[config.mk]
export PLATFORM = asap7
export DESIGN_NAME = decode_stage_flat
export DESIGN_NICKNAME = d
export VERILOG_FILES = /design/src/rtl/cpu_isa_pkg.sv /design/src/rtl/decode_stage_if.sv /design/src/rtl/instr_fields.sv /design/src/rtl/decode_stage.sv /design/src/flat_wrapper.sv
export SDC_FILE = /design/constraint.sdc
export NUM_CORES = 1
export LEC_CHECK = 0
export ABC_AREA = 1
export ABC_CLOCK_PERIOD_IN_PS = 750
export BUFFER_PORTS_ARGS = -buffer_cell BUFx2_ASAP7_75t_R
export CAP_MARGIN = 40
export CORE_UTILIZATION = 50
export CORNER = BC
export CTS_BUF_LIST = BUFx8_ASAP7_75t_R
export CTS_CLUSTER_DIAMETER = 40
export DETAILED_ROUTE_END_ITERATION = 10
export GPL_TIMING_DRIVEN = 0
export PLACE_DENSITY_LB_ADDON = 0.05
export SYNTH_ARGS = -nofsm -noshare
export SYNTH_HDL_FRONTEND = slang
export SYNTH_SLANG_ARGS = --single-unit
[constraint.sdc]
# times in ps, capacitances in fF
create_clock -name clk -period 750 [get_ports clk]
set_clock_uncertainty 5 [all_clocks]
set_input_delay 37.5 -clock clk [delete_from_list [all_inputs] [get_ports clk]]
set_output_delay 37.5 -clock clk [all_outputs]
set_load 10 [all_outputs]
[src/rtl/cpu_isa_pkg.sv]
// ISA constants, field positions and decode payload types shared by the
// fetch/decode front end.
package cpu_isa_pkg;

    localparam int unsigned PC_W    = 16;
    localparam int unsigned INSTR_W = 16;
    localparam int unsigned REG_W   = 3;
    localparam int unsigned OPC_W   = 3;
    localparam int unsigned IMM_W   = 16;
    localparam int unsigned SIMM_W  = 7;
    localparam int unsigned IMM10_W = 10;

    localparam int unsigned OPC_LSB = 13;
    localparam int unsigned RA_LSB  = 10;
    localparam int unsigned RB_LSB  = 7;
    localparam int unsigned RC_LSB  = 0;

    typedef enum logic [OPC_W-1:0] {
        ADD  = 3'd0,
        ADDI = 3'd1,
        NAND = 3'd2,
        LUI  = 3'd3,
        SW   = 3'd4,
        LW   = 3'd5,
        BEQ  = 3'd6,
        JALR = 3'd7
    } opc_e;

    typedef struct packed {
        opc_e             opc;
        logic [REG_W-1:0] ra;
        logic [REG_W-1:0] rb;
        logic [REG_W-1:0] rc;
        logic [IMM_W-1:0] imm;
        logic             use_ra;
        logic             use_rc;
    } fields_t;

    typedef struct packed {
        logic             valid;
        logic [PC_W-1:0]  pc;
        opc_e             opc;
        logic [REG_W-1:0] ra;
        logic [REG_W-1:0] rb;
        logic [REG_W-1:0] rc;
        logic [IMM_W-1:0] imm;
        logic             pred_taken;
    } dec_bundle_t;

    function automatic logic [IMM_W-1:0] sext_simm7(input logic [SIMM_W-1:0] s);
        return {{(IMM_W-SIMM_W){s[SIMM_W-1]}}, s};
    endfunction

endpackage

[src/rtl/decode_stage_if.sv]
// Fetch <-> decode handshake plus the registered bundle handed to execute.
interface decode_stage_if;
    import cpu_isa_pkg::*;

    logic [PC_W-1:0]    f_pc;
    logic               f_valid;
    logic [INSTR_W-1:0] instr;
    logic               ex_redirect;
    logic [PC_W-1:0]    ex_tgt;

    logic               stall;
    logic               flush;
    logic               branch;
    logic [PC_W-1:0]    branch_tgt;

    logic               d_valid;
    logic [PC_W-1:0]    d_pc;
    logic [OPC_W-1:0]   d_opc;
    logic [REG_W-1:0]   d_ra;
    logic [REG_W-1:0]   d_rb;
    logic [REG_W-1:0]   d_rc;
    logic [IMM_W-1:0]   d_imm;
    logic               d_pred_taken;

    modport master (
        output f_pc, f_valid, instr, ex_redirect, ex_tgt,
        input  stall, flush, branch, branch_tgt,
        input  d_valid, d_pc, d_opc, d_ra, d_rb, d_rc, d_imm, d_pred_taken
    );

    modport slave (
        input  f_pc, f_valid, instr, ex_redirect, ex_tgt,
        output stall, flush, branch, branch_tgt,
        output d_valid, d_pc, d_opc, d_ra, d_rb, d_rc, d_imm, d_pred_taken
    );

endinterface

[src/rtl/instr_fields.sv]
// Combinational split of an instruction word into fields, immediate and
// the register-read flags used by the hazard check.
module instr_fields
    import cpu_isa_pkg::*;
(
    input  logic [INSTR_W-1:0] i_word,
    output fields_t            o_fields
);

    opc_e w_opc;

    assign w_opc = opc_e'(i_word[OPC_LSB +: OPC_W]);

    always_comb begin
        o_fields        = '0;
        o_fields.opc    = w_opc;
        o_fields.ra     = i_word[RA_LSB +: REG_W];
        o_fields.rb     = i_word[RB_LSB +: REG_W];
        o_fields.rc     = i_word[RC_LSB +: REG_W];
        // lui carries a 10-bit upper immediate; everything else a signed 7-bit one
        o_fields.imm    = (w_opc == LUI)
                        ? {i_word[IMM10_W-1:0], {(IMM_W-IMM10_W){1'b0}}}
                        : sext_simm7(i_word[SIMM_W-1:0]);
        o_fields.use_rc = (w_opc == ADD) || (w_opc == NAND);
        o_fields.use_ra = (w_opc == SW)  || (w_opc == BEQ);
    end

endmodule

[src/rtl/decode_stage.sv]
// Decode stage: load-use interlock, static backward-taken beq prediction,
// execute redirect handling and the registered bundle for execute.
module decode_stage
    import cpu_isa_pkg::*;
(
    input  logic           clk,
    input  logic           rst_n,
    decode_stage_if.slave  bus
);

    logic               r_hold_valid;
    logic [INSTR_W-1:0] r_instr_hold;
    dec_bundle_t        r_d;

    logic               w_hold_valid_nxt;
    logic [INSTR_W-1:0] w_instr_hold_nxt;
    dec_bundle_t        w_d_nxt;
    logic [INSTR_W-1:0] w_cur;
    fields_t            w_f;
    logic               w_src_hit;
    logic               w_load_use;
    logic               w_pred;
    logic [PC_W-1:0]    w_pred_tgt;
    logic               w_stall;
    logic               w_flush;
    logic               w_branch;
    logic [PC_W-1:0]    w_branch_tgt;

    // the word captured during a stall replaces the (re-read) memory output once
    assign w_cur = r_hold_valid ? r_instr_hold : bus.instr;

    instr_fields u_fields (
        .i_word   (w_cur),
        .o_fields (w_f)
    );

    assign w_src_hit  = (w_f.rb == r_d.ra)
                      | (w_f.use_rc & (w_f.rc == r_d.ra))
                      | (w_f.use_ra & (w_f.ra == r_d.ra));
    assign w_load_use = r_d.valid & (r_d.opc == LW) & (r_d.ra != '0)
                      & bus.f_valid & w_src_hit;
    assign w_pred     = bus.f_valid & (w_f.opc == BEQ) & w_f.imm[IMM_W-1];
    assign w_pred_tgt = bus.f_pc + PC_W'(1) + PC_W'(w_f.imm);

    // priority: execute redirect, then load-use stall, then predicted beq
    always_comb begin
        w_stall          = 1'b0;
        w_flush          = 1'b0;
        w_branch         = 1'b0;
        w_branch_tgt     = '0;
        w_d_nxt          = r_d;
        w_hold_valid_nxt = 1'b0;
        w_instr_hold_nxt = r_instr_hold;

        if (bus.ex_redirect) begin
            w_branch      = 1'b1;
            w_flush       = 1'b1;
            w_branch_tgt  = bus.ex_tgt;
            w_d_nxt.valid = 1'b0;
        end else if (w_load_use) begin
            w_stall          = 1'b1;
            w_d_nxt.valid    = 1'b0;
            w_hold_valid_nxt = 1'b1;
            w_instr_hold_nxt = bus.instr;
        end else begin
            w_d_nxt.valid      = bus.f_valid;
            w_d_nxt.pc         = bus.f_pc;
            w_d_nxt.opc        = w_f.opc;
            w_d_nxt.ra         = w_f.ra;
            w_d_nxt.rb         = w_f.rb;
            w_d_nxt.rc         = w_f.rc;
            w_d_nxt.imm        = w_f.imm;
            w_d_nxt.pred_taken = w_pred;
            if (w_pred) begin
                w_branch     = 1'b1;
                w_flush      = 1'b1;
                w_branch_tgt = w_pred_tgt;
            end
        end
    end

    always_ff @(posedge clk or negedge rst_n) begin
        if (!rst_n) begin
            r_d          <= '0;
            r_hold_valid <= 1'b0;
            r_instr_hold <= '0;
        end else begin
            r_d          <= w_d_nxt;
            r_hold_valid <= w_hold_valid_nxt;
            r_instr_hold <= w_instr_hold_nxt;
        end
    end

    assign bus.stall        = w_stall;
    assign bus.flush        = w_flush;
    assign bus.branch       = w_branch;
    assign bus.branch_tgt   = w_branch_tgt;
    assign bus.d_valid      = r_d.valid;
    assign bus.d_pc         = r_d.pc;
    assign bus.d_opc        = r_d.opc;
    assign bus.d_ra         = r_d.ra;
    assign bus.d_rb         = r_d.rb;
    assign bus.d_rc         = r_d.rc;
    assign bus.d_imm        = r_d.imm;
    assign bus.d_pred_taken = r_d.pred_taken;

endmodule

[src/flat_wrapper.sv]
// flat-port wrapper written by rule: the top's interface ports become plain ports
module decode_stage_flat import cpu_isa_pkg::*;
  (clk, rst_n, bus_f_pc, bus_f_valid, bus_instr, bus_ex_redirect, bus_ex_tgt, bus_stall, bus_flush, bus_branch, bus_branch_tgt, bus_d_valid, bus_d_pc, bus_d_opc, bus_d_ra, bus_d_rb, bus_d_rc, bus_d_imm, bus_d_pred_taken);
  decode_stage_if bus_i ();
  input  logic clk;
  input  logic rst_n;
  input wire logic [$bits(bus_i.f_pc)-1:0] bus_f_pc;
  input wire logic [$bits(bus_i.f_valid)-1:0] bus_f_valid;
  input wire logic [$bits(bus_i.instr)-1:0] bus_instr;
  input wire logic [$bits(bus_i.ex_redirect)-1:0] bus_ex_redirect;
  input wire logic [$bits(bus_i.ex_tgt)-1:0] bus_ex_tgt;
  output wire logic [$bits(bus_i.stall)-1:0] bus_stall;
  output wire logic [$bits(bus_i.flush)-1:0] bus_flush;
  output wire logic [$bits(bus_i.branch)-1:0] bus_branch;
  output wire logic [$bits(bus_i.branch_tgt)-1:0] bus_branch_tgt;
  output wire logic [$bits(bus_i.d_valid)-1:0] bus_d_valid;
  output wire logic [$bits(bus_i.d_pc)-1:0] bus_d_pc;
  output wire logic [$bits(bus_i.d_opc)-1:0] bus_d_opc;
  output wire logic [$bits(bus_i.d_ra)-1:0] bus_d_ra;
  output wire logic [$bits(bus_i.d_rb)-1:0] bus_d_rb;
  output wire logic [$bits(bus_i.d_rc)-1:0] bus_d_rc;
  output wire logic [$bits(bus_i.d_imm)-1:0] bus_d_imm;
  output wire logic [$bits(bus_i.d_pred_taken)-1:0] bus_d_pred_taken;
  assign bus_i.f_pc = bus_f_pc;
  assign bus_i.f_valid = bus_f_valid;
  assign bus_i.instr = bus_instr;
  assign bus_i.ex_redirect = bus_ex_redirect;
  assign bus_i.ex_tgt = bus_ex_tgt;
  assign bus_stall = bus_i.stall;
  assign bus_flush = bus_i.flush;
  assign bus_branch = bus_i.branch;
  assign bus_branch_tgt = bus_i.branch_tgt;
  assign bus_d_valid = bus_i.d_valid;
  assign bus_d_pc = bus_i.d_pc;
  assign bus_d_opc = bus_i.d_opc;
  assign bus_d_ra = bus_i.d_ra;
  assign bus_d_rb = bus_i.d_rb;
  assign bus_d_rc = bus_i.d_rc;
  assign bus_d_imm = bus_i.d_imm;
  assign bus_d_pred_taken = bus_i.d_pred_taken;
  decode_stage u_core (.clk(clk), .rst_n(rst_n), .bus(bus_i));
endmodule
Yosys cells after proc, flatten, opt, wreduce, memory -nomap -nowiden
Index checks and enable logic that the tools add are counted.

storage, ports and cells
  register bits = 63
  latch bits = 0
  memory bits (writable) = 0
  ROM bits = 0
  input bits = 52
  memories kept = 0

operators by class
  add/sub/neg operators = 2
  multiply operators = 0
  divide/modulo/power cells = 0
  magnitude comparators = 0
  eq/ne operators = 8
  shifts and indexed selects = 0
  muxes and demuxes = 12
  bitwise gates (word level) = 12
  reductions and logical operators = 6

operators with widths
  cell                                                                   count
  16-bit 2-to-1 mux                                                      5
  16-bit by 1-bit adder with 16-bit output, second input constant        1
  16-bit adder                                                           1
  3-bit equality test                                                    3
  3-bit equality test, second input constant                             3
  1-bit bitwise AND                                                      8
  1-bit 2-to-1 mux                                                       7
  3-bit by 2-bit equality test with 1-bit output, second input constant  2
  2-bit AND reduction                                                    2
  3-bit logical NOT                                                      1
  3-bit nonzero test                                                     1
  1-bit logical OR                                                       2
  1-bit inverter                                                         2
  1-bit OR                                                               2

Longest topological paths before layout
Gate-level depths: netlist of run 1.

  depth in word-level cells = 9
  depth in mapped cells = 17

Cells and area by module
Synthesis of run 1 repeated with hierarchy kept, for this count alone.

second synthesis, totals
  cell total of the unflattened synthesis = 582
  area total of the unflattened synthesis = 72.463 sq um

by module, submodules not included
  module        times used  cells an instance  area an instance (sq um)
  decode_stage  1           537                68.322
  instr_fields  1           45                 4.141

Least setup slack after synthesis of run 1
Ideal clock, no wire load.

  kind = register to output
  from = register u_core.r_hold_valid
  to = output bus_branch_tgt[12]
  arrival time = 314.4 ps
  data required time = 707.5 ps
  slack = 393.1 ps
  cell stages (with the launch flop) = 15
  cell sequence = DFFASRHQNx1 > BUFx6f > AND2x2 > NOR2x1 > NOR2x2 > NAND2x2 > NAND2x1 > AND2x2 > FAx1 > NAND2x1 > AOI21x1 > INVx1 > NOR3x1 > NOR3x1 > OAI21x1

on the way
  longest elaborated chain between the ends = 9
  elaborated cells between the ends (all ways) = 23
  classes of those cells = add/sub: 1; eq/ne: 7; mux: 5; bitwise: 7; reduce/logical: 3

RTL lines
  what                                                  line                source
  from (decl)                                           decode_stage.sv:11  logic r_hold_valid;
  from (signal assigned)                                decode_stage.sv:89  r_hold_valid <= w_hold_valid_nxt;
  16-bit 2-to-1 mux (*)                                 decode_stage.sv:30  assign w_cur = r_hold_valid ? r_instr_hold : bus.instr;
  branches (longest 6 deep; another with 16-bit adder)  -
  16-bit 2-to-1 mux (*)                                 decode_stage.sv:60  end else if (w_load_use) begin
  16-bit 2-to-1 mux (*)                                 decode_stage.sv:55  if (bus.ex_redirect) begin
  to (decl)                                             flat_wrapper.sv:15  output wire logic [$bits(bus_i.branch_tgt)-1:0] bus_branch_tgt;

Every way passes the cells marked *.

Worst setup path in the final report of run 1
Ends and elaborated chain as after synthesis.

==> results of run 1 <==
state kept, by name, indices dropped and copies added (netlist names):
name	cells
u_core.bus.d_pred_taken	1
u_core.bus.d_rc	3
u_core.bus.d_pc	16
u_core.bus.d_imm	16
u_core.bus.d_valid	1
u_core.bus.d_ra	3
u_core.bus.d_rb	3
u_core.bus.d_opc	3
u_core.r_hold_valid	1
u_core.r_instr_hold	16
layout make-up:
cell class	instances	share of cell area, %
Buffer	25	2.72
Clock buffer	10	1.96
Clock inverter	6	0.376
Inverter	90	4.47
Multi-Input combinational cell	401	47.6
Sequential cell	63	26.8
Tap cell	88	2.88
Tie cell	63	3.09
Timing Repair Buffer	117	10.1
worst max-delay path by stage:
stage / start / endpoint / slack, ps / depth (start not counted)
2_1_floorplan: u_core.r_hold_valid$_DFF_PN0_ / bus_branch_tgt[12] / 393 / 14
3_3_place_gp: u_core.r_hold_valid$_DFF_PN0_ / bus_branch_tgt[12] / 371 / 15
3_5_place_dp: u_core.r_hold_valid$_DFF_PN0_ / bus_branch_tgt[12] / 369 / 15
4_1_cts: u_core.r_hold_valid$_DFF_PN0_ / bus_branch_tgt[12] / 324 / 15
5_1_grt: u_core.r_hold_valid$_DFF_PN0_ / bus_branch_tgt[12] / 307 / 15
6_report: u_core.r_hold_valid$_DFF_PN0_ / bus_branch_tgt[12] / 322 / 15
synthesized netlist by cell type, drive strengths merged:
library cell  count
AO21             72
AND2             15
NOR3              6
DFFASRHQN        63
AO22              7
TIEHI             1
XNOR2             1
INV              90
AOI21            24
OA211             1
BUF              25
NAND3            19
OA21              5
NAND2            67
NOR2             84
OR2               3
FA                1
MAJ               2
XOR2             22
OAI21            50
OR5               2
AND4              1
AND3             19
power by group:
| group | internal, mW | switching (mW) | total, mW |
|---|---|---|---|
| registers | 0.115 | 0.00615 | 0.122 |
| clock network | 0.0624 | 0.0486 | 0.111 |
| logic | 0.0572 | 0.109 | 0.166 |
cell families (layout without fill, tap and decap cells):
| group | Yosys count | in the layout | share of synthesized area [%] |
|---|---|---|---|
| buf+inv | 115 | 248 | 8.80 |
| compound gates | 159 | 159 | 22.7 |
| flops | 63 | 63 | 32.8 |
| xor+xnor | 23 | 23 | 5.09 |
| other cells | 1 | 63 | 0.0601 |
| fa+ha+maj | 3 | 3 | 0.642 |
| simple gates | 216 | 216 | 29.9 |
metrics by stage:
stage,instance area [sq um],std cells,hold WS (ps),setup WS (ps)
6_report,89.1,863,3.74,322
5_1_grt,89.1,863,2.93,307
4_1_cts,89.1,863,4.47,324
3_5_place_dp,87.0,847,33.6,369
3_3_place_gp,86.4,845,33.2,371
2_1_floorplan,75.4,642,15.6,393
layer usage:
| metal | global-route usage [%] | vias up | share of wire (%) |
|---|---|---|---|
| M7 | 0 | - | 0 |
| M6 | 0 | 0 | 0 |
| M5 | 4.35 | 0 | 5.1 |
| M4 | 2.81 | 84 | 8.3 |
| M3 | 21.6 | 327 | 49 |
| M2 | 23.5 | 3014 | 37 |
| M1 | - | 2160 | - |
==> implementation parameters, run 1 <==
Parameter                              Value

Status
  Status ... complete, no violations

Floorplan
  IO Count ... 117
  Core Box Area ... 142 sq um
  Rows ... 44
  DIE WIDTH ... 14.1 microns
  Area of the die ... 198 sq um
  Height of the chip ... 14.1 microns
  Initial standard-cell utilization of the core ... 51.1%

Critical path
  Buffering stage count on the worst path with inverters included ... 3
  Top cell family by delay on the critical path ... simple AND/OR/NAND/NOR gates
  Critical Path RT ... 708 ps
  Data arrival time of the critical path ... 386 ps
  Setup slack of the worst register-to-register path ... 429 ps
  Endpoint type of the worst setup path ... output pin
  Terminus of the critical flop-to-flop path ... u_core.bus.d_imm[12]$_DFFE_PN0P_
  Count of cells along the worst register-to-register path ... 12
  Top fanout value on the critical path ... 10
  Crit path cell chain ... BUFx6f, AND2x2, NOR2x1, NOR2x2, NAND2x2, NAND2x1, AND2x2, FAx1, NAND2x1, AOI21x1, INVx1, NOR3x1, NOR3x1, OAI21x1, BUFx2
  Standard cell with the maximum stage delay on the critical path ... DFFASRHQNx1_ASAP7_75t_R
  CP startpoint kind ... flop
  Reg-to-reg startpoint ... u_core.r_hold_valid$_DFF_PN0_
  CP max stage delay ... 42 ps
  Startpoint-to-endpoint class of the critical path ... flop to output pin

Hold path
  Type of the worst min-delay path ... primary input to asynchronous set/reset pin

STA
  Final number of setup-violating endpoints ... 0
  Worst slew slack as a fraction of its limit ... 77.0%
  Unrepaired setup endpoints after global routing ... no
  Minimum period implied by the final worst setup slack ... 428 ps
  Final hold violations ... 0
  TNS Setup ... 0 ps
  Final max-slew violation count ... 0
  Slew at the pin with the worst max-slew slack ... 73.5 ps
  Share of the cycle needed by the critical path after routing ... 57.1%
  Maximum achievable frequency ... 2.33 GHz

Yosys
  Seq cells post-synth ... 63
  Fraction of synthesized cell area taken by the top area cell type ... 32.8%
  Combined area of all synthesized cells ... 72.7 sq um
  Largest area contributor in the netlist ... DFFASRHQNx1_ASAP7_75t_R
  Mean cell area of the mapped netlist ... 0.125 sq um
  Top cells by area, synth ... DFFASRHQNx1_ASAP7_75t_R, NOR2x1_ASAP7_75t_R, AO21x1_ASAP7_75t_R
  Synthesis warning total ... 1
  Number of distinct library cells after synthesis ... 32
  Part of the Yosys area used for sequential elements ... 32.8%
  Cell count after synthesis ... 580

Cells and area
  Filler Cell Count ... 835
  Post-layout net count ... 823
  Multi-input logic area ... 42.4 sq um
  Final core utilization ... 62.6%
  Layout area overhead ... 22.5%
  Most common cell after layout, fill and taps aside ... BUFx2_ASAP7_75t_R
  Diode count ... 0
  Register Area ... 23.9 sq um
  Commonest non-fill, non-tap cells in the layout ... BUFx2_ASAP7_75t_R, INVx1_ASAP7_75t_R, NOR2x1_ASAP7_75t_R
  Ratio of cells with drive above 1 in the final layout ... 28.3%

CTS
  Hold_buf cts ... 0
  Number of buffers created by CTS ... 9
  Cell at the root of the clock tree ... BUFx8_ASAP7_75t_R
  Clock sink count ... 63
  CTS-repair resized insts ... 0
  Clock latency of the later-clocked register in the worst-skew pair ... 42 ps
  H-tree depth ... 3
  CTS tree ... built
  Post-CTS Setup Repair Bufs ... 0
  Reg clk slew, reported paths ... 11 ps
  Clock buffer depth ... 2

Placement
  Number of port buffers ... 115
  Final weighted congestion in routability-driven placement ... 0.547
  Detailed Place HPWL ... 1.35 mm

Global routing
  Total routing usage reported by global routing ... 10.7%
  Wire length of the first global-routing pass ... 2.63 mm
  Pin count of the biggest net entering global routing ... 33
  Vias in the first global route ... 5,348
  Aggregate global routing overflow ... 0

Route
  M2 Routed Length ... 620 microns
  Wirelength, routed ... 1.67 mm
  Remaining number of nets flagged by the antenna check after routing ... 0
  Residual DRC ... 0
  1st-pass router iterations ... 4
  Detailed-routed wire length on M3 ... 827 microns
  M4 wirelength from detailed routing ... 138 microns
  Avg WL per Cell ... 1.94 microns
  Detailed router's first-iteration violation count ... 141
  Ratio of routed vias to standard cells ... 6.47
  Routed via count ... 5,585

Power and ir drop
  Worst voltage drop across the vdd grid ... 1.01 mV
  Static leakage power ... 47.4 nW
  Sum of internal, switching and leakage power ... 0.398 mW
  Pwr per Cell Area ... 4470 nW/um^2

Flow run
  Number of maximum-capacitance constraint violations ... 0
(Power assumes the default switching activity.)
==> run 2, diff against run 1 <==
--- a/config.mk
+++ b/config.mk
@@ -6,7 +6,7 @@
 export NUM_CORES = 1
 export LEC_CHECK = 0
 export ABC_AREA = 1
-export ABC_CLOCK_PERIOD_IN_PS = 750
+export ABC_CLOCK_PERIOD_IN_PS = 360
 export BUFFER_PORTS_ARGS = -buffer_cell BUFx2_ASAP7_75t_R
 export CAP_MARGIN = 40
 export CORE_UTILIZATION = 50
==> constraint.sdc (replaced) <==
# times in ps, capacitances in fF
create_clock -name clk -period 360 [get_ports clk]
set_clock_uncertainty 5 [all_clocks]
set_input_delay 18 -clock clk [delete_from_list [all_inputs] [get_ports clk]]
set_output_delay 18 -clock clk [all_outputs]
set_load 10 [all_outputs]
==> run 2 against run 1 <==
Effect of this change:
- the flow now finishes with violations (setup timing)
- worst setup slack worse by 330 ps
- flip-flop and latch count unchanged
- global-route usage up 0.71 points
- total power up 120%
- design area up 14%
- largest cell class unchanged
==> implementation parameters, run 2 (synthesis results as in run 1) <==
Parameter                              Value

Status
  Status ... finished, violations left (was complete, no violations)
  Violated checks ... setup timing

Route
  Residual DRC ... 0 (unchanged)
  Avg WL per Cell ... 1.87 microns (was 1.94 microns)
  Routed via count ... 6,083 (was 5,585)
  Wirelength, routed ... 1.80 mm (was 1.67 mm)
  Detailed router's first-iteration violation count ... 96 (was 141)
  1st-pass router iterations ... 3 (was 4)
  Remaining number of nets flagged by the antenna check after routing ... 0 (unchanged)
  Ratio of routed vias to standard cells ... 6.32 (was 6.47)

STA
  Maximum achievable frequency ... 2.71 GHz
  Worst slew slack as a fraction of its limit ... 79.0% (was 77.0%)
  Share of the cycle needed by the critical path after routing ... 103%
  Smallest setup slack after layout ... -9.67 ps (was 322 ps)
  Minimum period implied by the final worst setup slack ... 370 ps
  Slew at the pin with the worst max-slew slack ... 67.3 ps (was 73.5 ps)
  Unrepaired setup endpoints after global routing ... yes (was no)
  Final hold violations ... 0 (unchanged)
  Final max-slew violation count ... 0 (unchanged)
  Final number of setup-violating endpoints ... 9 (was 0)
  Worst hold slack ... 4.21 ps (was 3.74 ps)

Global routing
  Pin count of the biggest net entering global routing ... 33 (unchanged)
  Aggregate global routing overflow ... 0 (unchanged)
  Total routing usage reported by global routing ... 11.4% (was 10.7%)
  Wire length of the first global-routing pass ... 2.83 mm (was 2.63 mm)
  Vias in the first global route ... 5,802 (was 5,348)

Critical path
  Top cell family by delay on the critical path ... simple AND/OR/NAND/NOR gates (unchanged)
  CP startpoint kind ... flop (unchanged)
  Buffering stage count on the worst path with inverters included ... 6 (was 3)
  Crit path cell chain ... BUFx6f, BUFx12f, OAI21x1, BUFx3, BUFx6f, NAND3x2, AOI21x1, INVx2, NAND2x2, NOR2x1, NAND2x1, NOR2x1, NAND2x1, NAND2x1, AND2x2, OAI21x1, BUFx6f (was BUFx6f, AND2x2, NOR2x1, NOR2x2, NAND2x2, NAND2x1, AND2x2, FAx1, NAND2x1, AOI21x1, INVx1, NOR3x1, NOR3x1, OAI21x1, BUFx2)
  Startpoint-to-endpoint class of the critical path ... flop to output pin (unchanged)
  Setup slack of the worst register-to-register path ... 30 ps (was 429 ps)
  Critical Path RT ... 337 ps (was 708 ps)
  Data arrival time of the critical path ... 347 ps (was 386 ps)
  Endpoint type of the worst setup path ... output pin (unchanged)
  Standard cell with the maximum stage delay on the critical path ... DFFASRHQNx1_ASAP7_75t_R (unchanged)
  Top fanout value on the critical path ... 10 (unchanged)
  CP max stage delay ... 46 ps (was 42 ps)

CTS
  Clock latency of the later-clocked register in the worst-skew pair ... 41 ps (was 42 ps)
  CTS tree ... built (unchanged)
  H-tree depth ... 3 (unchanged)
  Cell at the root of the clock tree ... BUFx8_ASAP7_75t_R (unchanged)
  Clock sink count ... 63 (unchanged)
  Clock buffer depth ... 2 (unchanged)
  Reg clk slew, reported paths ... 12 ps (was 11 ps)
  Number of buffers created by CTS ... 9 (unchanged)

Power and ir drop
  Pwr per Cell Area ... 8700 nW/um^2 (was 4470 nW/um^2)
  Gate power share ... 44.8% (was 41.6%)
  Cell internal pwr ... 0.525 mW (was 0.235 mW)
  Static leakage power ... 59.7 nW (was 47.4 nW)
  Sum of internal, switching and leakage power ... 0.881 mW (was 0.398 mW)
  Worst voltage drop across the vdd grid ... 2.20 mV (was 1.01 mV)
  Sw Ratio ... 40.4% (was 41.0%)
  Part of the total power dissipated in sequential elements ... 28.8% (was 30.5%)
  Clock group share of total power ... 26.5% (was 27.9%)
  NetSw ... 0.356 mW (was 0.163 mW)

Floorplan
  IO Count ... 117 (unchanged)
  Rows ... 44 (unchanged)
  Area of the die ... 198 sq um (unchanged)
  Initial standard-cell utilization of the core ... 51.1% (unchanged)
  Height of the chip ... 14.1 microns (unchanged)
  Core Box Area ... 142 sq um (unchanged)
  DIE WIDTH ... 14.1 microns (unchanged)

Placement
  Final weighted congestion in routability-driven placement ... 0.547 (unchanged)
  Number of port buffers ... 115 (unchanged)
  Cell count after placement ... 847 (unchanged)
  Detailed Place HPWL ... 1.35 mm (unchanged)
  Post-Place Worst Slack ... -1.03 ps (was 369 ps)

Cells and area
  Most common cell after layout, fill and taps aside ... BUFx2_ASAP7_75t_R (unchanged)
  Ratio of cells with drive above 1 in the final layout ... 39.1% (was 28.3%)
  Commonest non-fill, non-tap cells in the layout ... BUFx2_ASAP7_75t_R, INVx1_ASAP7_75t_R, NOR2x1_ASAP7_75t_R (unchanged)
  Non-filler cells in the finished layout ... 963 (was 863)
  Layout area overhead ... 39.3% (was 22.5%)
  Post-layout net count ... 923 (was 823)
  Diode count ... 0 (unchanged)

Flow run
  Number of maximum-capacitance constraint violations ... 0 (unchanged)

Hold path
  Type of the worst min-delay path ... primary input to flop (was primary input to asynchronous set/reset pin)
-- run 2: what timing repair did --
| action | CTS | global route |
|---|---|---|
| setup buffers | 46 | 13 |
| setup endpoints to repair | 19 | 19 |
| hold buffers | 37 | 0 |
| gates cloned | 2 | 2 |
| gates resized for setup | 61 | 35 |
| pin swaps | 42 | 32 |
| endpoints found under the hold margin | 81 | 0 |
-- run 2: path summary, 6_finish.rpt --
| path | startpoint | depth (start not counted) | to |
|---|---|---|---|
| hold reg to reg | u_core.bus.d_imm[14]$_DFFE_PN0P_ | 1 | u_core.bus.d_imm[14]$_DFFE_PN0P_ |
| min in group asynchronous | rst_n | 4 | u_core.bus.d_rb[2]$_DFFE_PN0P_ |
| hold / removal | bus_f_pc[5] | 4 | u_core.bus.d_pc[5]$_DFFE_PN0P_ |
| max in group asynchronous | rst_n | 4 | u_core.bus.d_pc[9]$_DFFE_PN0P_ |
| setup reg to reg | u_core.r_hold_valid$_DFF_PN0_ | 15 | u_core.bus.d_ra[0]$_DFFE_PN0P_ |
| setup / recovery | u_core.r_hold_valid$_DFF_PN0_ | 17 | bus_branch_tgt[13] |
-- run 2: cell type report --
type | count | area (sq um)
Tap cell | 88 | 2.57
Tie cell | 63 | 2.76
Inverter | 90 | 4.02
Buffer | 25 | 3.00
Clock inverter | 6 | 0.335
Fill cell | 789 | 41.1
Clock buffer | 10 | 1.75
Sequential cell | 63 | 23.9
Multi-Input combinational cell | 401 | 43.7
Timing Repair Buffer | 217 | 19.3
-- run 2: worst register-to-register path: cells and delay by family, from the launching register on --
kind	cells	stage delay [ps]
buffers and inverters	7	135
AOI/OAI and AO/OA	4	64
DFF	1	45
xor gates and xnor gates	1	30
and+or+nand+nor	3	37
-- run 2: power by group through the flow --
stage	combinational (mW)	sequential (mW)	clock, mW
5_1_grt	0.408	0.254	0.244
6_report	0.394	0.253	0.233
3_3_place_gp	0.341	0.258	0
2_1_floorplan	0.276	0.256	0
4_1_cts	0.382	0.253	0.234
3_5_place_dp	0.346	0.257	0
-- run 2: routing by layer --
| layer | vias to the layer above | wire length [microns] | GRT usage [%] |
|---|---|---|---|
| M7 | - | 0 | 0 |
| M6 | 0 | 0 | 0 |
| M5 | 0 | 80 | 4.18 |
| M4 | 82 | 161 | 2.65 |
| M3 | 358 | 919 | 24.0 |
| M2 | 3285 | 639 | 24.7 |
| M1 | 2358 | - | - |
-- run 2: metrics by stage --
stage	TNS, ps	util [%]	instance area [sq um]
6_report	-53.1	71.1	101
5_1_grt	-186	71.1	101
4_1_cts	-67.5	69.1	98.5
3_5_place_dp	-1.03	61.1	87.0
3_3_place_gp	0	60.7	86.4
2_1_floorplan	0	-	75.4
==> run 3, diff against run 2 <==
--- a/config.mk
+++ b/config.mk
@@ -16,6 +16,8 @@
 export DETAILED_ROUTE_END_ITERATION = 10
 export GPL_TIMING_DRIVEN = 0
 export PLACE_DENSITY_LB_ADDON = 0.05
+export SETUP_SLACK_MARGIN = 50.0
+export SKIP_CTS_REPAIR_TIMING = 1
 export SYNTH_ARGS = -nofsm -noshare
 export SYNTH_HDL_FRONTEND = slang
 export SYNTH_SLANG_ARGS = --single-unit
==> run 3 against run 2 <==
Effect of this change:
- the run still ends with setup timing unresolved
- fmax is 0.50% lower
- design area rose by 2.0%
- flip-flop and latch count did not move
- register-to-register slack better by 18 ps
- critical path depth is 1 lower
- total power increased by 1.4%
- largest power group unchanged
==> implementation parameters, run 3 (synthesis results as in run 1) <==
Parameter                              Value

Status
  Status ... finished, violations left (unchanged)
  Violated checks ... setup timing (unchanged)

STA
  Smallest setup slack after layout ... -11.5 ps (was -9.67 ps)
  Final number of setup-violating endpoints ... 12 (was 9)
  Worst slew slack as a fraction of its limit ... 84.4% (was 79.0%)
  Share of the cycle needed by the critical path after routing ... 103% (about the same)
  Maximum achievable frequency ... 2.69 GHz (was 2.71 GHz)
  Unrepaired setup endpoints after global routing ... yes (unchanged)
  Final max-slew violation count ... 0 (unchanged)
  Slew at the pin with the worst max-slew slack ... 49.8 ps (was 67.3 ps)
  TNS Setup ... -75.2 ps (was -53.1 ps)
  Final hold violations ... 0 (unchanged)
  Minimum period implied by the final worst setup slack ... 372 ps (was 370 ps)

Cells and area
  Diode count ... 0 (unchanged)
  Commonest non-fill, non-tap cells in the layout ... BUFx2_ASAP7_75t_R, INVx1_ASAP7_75t_R, NOR2x1_ASAP7_75t_R (unchanged)
  Layout area overhead ... 42.1% (was 39.3%)
  Final core utilization ... 72.6% (was 71.1%)
  Post-layout net count ... 931 (was 923)
  Ratio of cells with drive above 1 in the final layout ... 39.7% (was 39.1%)
  Non-filler cells in the finished layout ... 970 (was 963)
  Filler Cell Count ... 752 (was 789)
  Most common cell after layout, fill and taps aside ... BUFx2_ASAP7_75t_R (unchanged)

Critical path
  Crit path cell chain ... BUFx6f, BUFx12f, OAI21x1, INVx4, OAI21x1, BUFx3, NAND2x2, NAND2x2, AOI21x1, NAND2x1, NOR2x1, NOR2x2, OR2x2, AOI21x1, OAI21x1, BUFx3 (was BUFx6f, BUFx12f, OAI21x1, BUFx3, BUFx6f, NAND3x2, AOI21x1, INVx2, NAND2x2, NOR2x1, NAND2x1, NOR2x1, NAND2x1, NAND2x1, AND2x2, OAI21x1, BUFx6f)
  CP startpoint kind ... flop (unchanged)
  Critical Path RT ... 337 ps (about the same)
  Reg-to-reg startpoint ... u_core.r_hold_valid$_DFF_PN0_ (unchanged)
  Buffering stage count on the worst path with inverters included ... 5 (was 6)
  CP startpoint ... u_core.r_hold_valid$_DFF_PN0_ (unchanged)
  Count of cells along the worst register-to-register path ... 14 (was 15)
  Top cell family by delay on the critical path ... buffers and inverters (was simple AND/OR/NAND/NOR gates)
  Standard cell with the maximum stage delay on the critical path ... DFFASRHQNx1_ASAP7_75t_R (unchanged)
  Stages on worst setup path ... 16 (was 17)
  End of the critical path ... bus_branch_tgt[15] (was bus_branch_tgt[13])
  Cell repeated most along the worst path ... OAI21x1_ASAP7_75t_R
  Startpoint-to-endpoint class of the critical path ... flop to output pin (unchanged)
  Top fanout value on the critical path ... 6 (was 10)
  Data arrival time of the critical path ... 349 ps (was 347 ps)
  Endpoint type of the worst setup path ... output pin (unchanged)
  Setup slack of the worst register-to-register path ... 49 ps (was 30 ps)
  CP max stage delay ... 45 ps (was 46 ps)
  Terminus of the critical flop-to-flop path ... u_core.r_instr_hold[3]$_DFFE_PN0P_ (was u_core.bus.d_ra[0]$_DFFE_PN0P_)

Power and ir drop
  Sum of internal, switching and leakage power ... 0.893 mW (was 0.881 mW)
  Part of the total power dissipated in sequential elements ... 28.4% (was 28.8%)
  Cell internal pwr ... 0.538 mW (was 0.525 mW)
  Worst voltage drop across the vdd grid ... 3.02 mV (was 2.20 mV)
  Gate power share ... 44.4% (was 44.8%)
  Pwr per Cell Area ... 8640 nW/um^2 (was 8700 nW/um^2)
  Sw Ratio ... 39.7% (was 40.4%)
  Clock group share of total power ... 27.3% (was 26.5%)
  Static leakage power ... 62.6 nW (was 59.7 nW)
  NetSw ... 0.355 mW (was 0.356 mW)

Hold path
  Type of the worst min-delay path ... primary input to asynchronous set/reset pin (was primary input to flop)

Global routing
  Total routing usage reported by global routing ... 10.6% (was 11.4%)
  Vias in the first global route ... 5,318 (was 5,802)
  Pin count of the biggest net entering global routing ... 41 (was 33)
  Wire length of the first global-routing pass ... 2.64 mm (was 2.83 mm)
  Aggregate global routing overflow ... 0 (unchanged)

CTS
  Clock sink count ... 63 (unchanged)
  CTS tree ... built (unchanged)
  Number of buffers created by CTS ... 9 (unchanged)
  Clock buffer depth ... 2 (unchanged)
  Cell at the root of the clock tree ... BUFx8_ASAP7_75t_R (unchanged)
  Reg clk slew, reported paths ... 11 ps (was 12 ps)
  Clock latency of the later-clocked register in the worst-skew pair ... 41 ps (about the same)
  H-tree depth ... 3 (unchanged)

Floorplan
  Rows ... 44 (unchanged)
  Initial standard-cell utilization of the core ... 51.1% (unchanged)
  IO Count ... 117 (unchanged)
  Height of the chip ... 14.1 microns (unchanged)
  Core Box Area ... 142 sq um (unchanged)
  Area of the die ... 198 sq um (unchanged)
  DIE WIDTH ... 14.1 microns (unchanged)

Route
  1st-pass router iterations ... 4 (was 3)
  M4 wirelength from detailed routing ... 167 microns (was 161 microns)
  Avg WL per Cell ... 1.87 microns (about the same)
  M2 Routed Length ... 641 microns (was 639 microns)
  Remaining number of nets flagged by the antenna check after routing ... 0 (unchanged)
  Detailed router's first-iteration violation count ... 120 (was 96)
  Routed via count ... 6,106 (was 6,083)
  Detailed-routed wire length on M3 ... 934 microns (was 919 microns)
  Wirelength, routed ... 1.82 mm (was 1.80 mm)
  Residual DRC ... 0 (unchanged)
  Ratio of routed vias to standard cells ... 6.29 (was 6.32)

Placement
  Detailed Place HPWL ... 1.34 mm (was 1.35 mm)
  Cell count after placement ... 846 (was 847)
  Final weighted congestion in routability-driven placement ... 0.551 (was 0.547)
  Number of port buffers ... 115 (unchanged)

Flow run
  Number of maximum-capacitance constraint violations ... 0 (unchanged)
run 3: cell types whose count changed in the layout (fill, tap and decap cells not counted), moves of 2 or more:
cell and delta:
INVx1_ASAP7_75t_R -2, NAND2x2_ASAP7_75t_R -4, NOR2x1_ASAP7_75t_R -3, NAND2x1_ASAP7_75t_R +4
NOR2x2_ASAP7_75t_R +3, AO21x2_ASAP7_75t_R +2, BUFx3_ASAP7_75t_R +5, AO21x1_ASAP7_75t_R -2
BUFx12f_ASAP7_75t_R +8, BUFx2_ASAP7_75t_R -8, BUFx4f_ASAP7_75t_R +3
run 3: metal layers:
layer / up-vias / GRT usage (%) / share of wire, %
M1: 2374 / - / -
M2: 3287 / 23.7 / 35
M3: 362 / 21.5 / 51
M4: 83 / 2.99 / 9.2
M5: 0 / 3.36 / 4.0
M6: 0 / 0 / 0
M7: - / 0 / 0
run 3: cell type report:
class / count / area (sq um) / area share, %
Timing Repair Buffer: 225 / 20.3 / 19.6
Tie cell: 63 / 2.76 / 2.67
Buffer: 25 / 4.18 / 4.05
Multi-Input combinational cell: 401 / 43.5 / 42.1
Tap cell: 88 / 2.57 / 2.48
Inverter: 90 / 4.05 / 3.92
Sequential cell: 63 / 23.9 / 23.1
Clock buffer: 11 / 1.92 / 1.86
Clock inverter: 4 / 0.248 / 0.240
run 3: worst min-delay path: stages:
cell and delay (ps):
BUFx2_ASAP7_75t_R 10, BUFx2_ASAP7_75t_R 11, BUFx2_ASAP7_75t_R 26
run 3: how the worst min path moves through the flow:
stage	startpoint	to	cells past startpoint
after floorplan	rst_n	u_core.bus.d_imm[0]$_DFFE_PN0P_	0
after global placement	bus_instr[11]	u_core.r_instr_hold[11]$_DFFE_PN0P_	2
after detailed placement	rst_n	u_core.bus.d_rb[0]$_DFFE_PN0P_	1
after CTS	rst_n	u_core.bus.d_rb[0]$_DFFE_PN0P_	1
after global routing	rst_n	u_core.bus.d_pc[11]$_DFFE_PN0P_	3
final	rst_n	u_core.bus.d_imm[13]$_DFFE_PN0P_	3
run 3: power groups by stage:
| stage | logic [mW] | clock network, mW | registers, mW |
|---|---|---|---|
| finish | 0.396 | 0.243 | 0.253 |
| global placement | 0.342 | 0 | 0.258 |
| CTS | 0.347 | 0.243 | 0.253 |
| floorplan | 0.278 | 0 | 0.256 |
| detailed placement | 0.346 | 0 | 0.258 |
| global route | 0.410 | 0.253 | 0.254 |
run 3: per-stage QoR:
| step | area, sq um | worst slack (ps) | hold WS (ps) |
|---|---|---|---|
| finish | 103 | -11.5 | 0.530 |
| global route | 103 | -25.4 | 1.20 |
| CTS | 89.3 | -42.3 | -16.1 |
| detailed placement | 87.1 | 2.26 | 28.0 |
| global placement | 86.8 | 5.66 | 29.2 |
| floorplan | 75.8 | 32.7 | -3.90 |
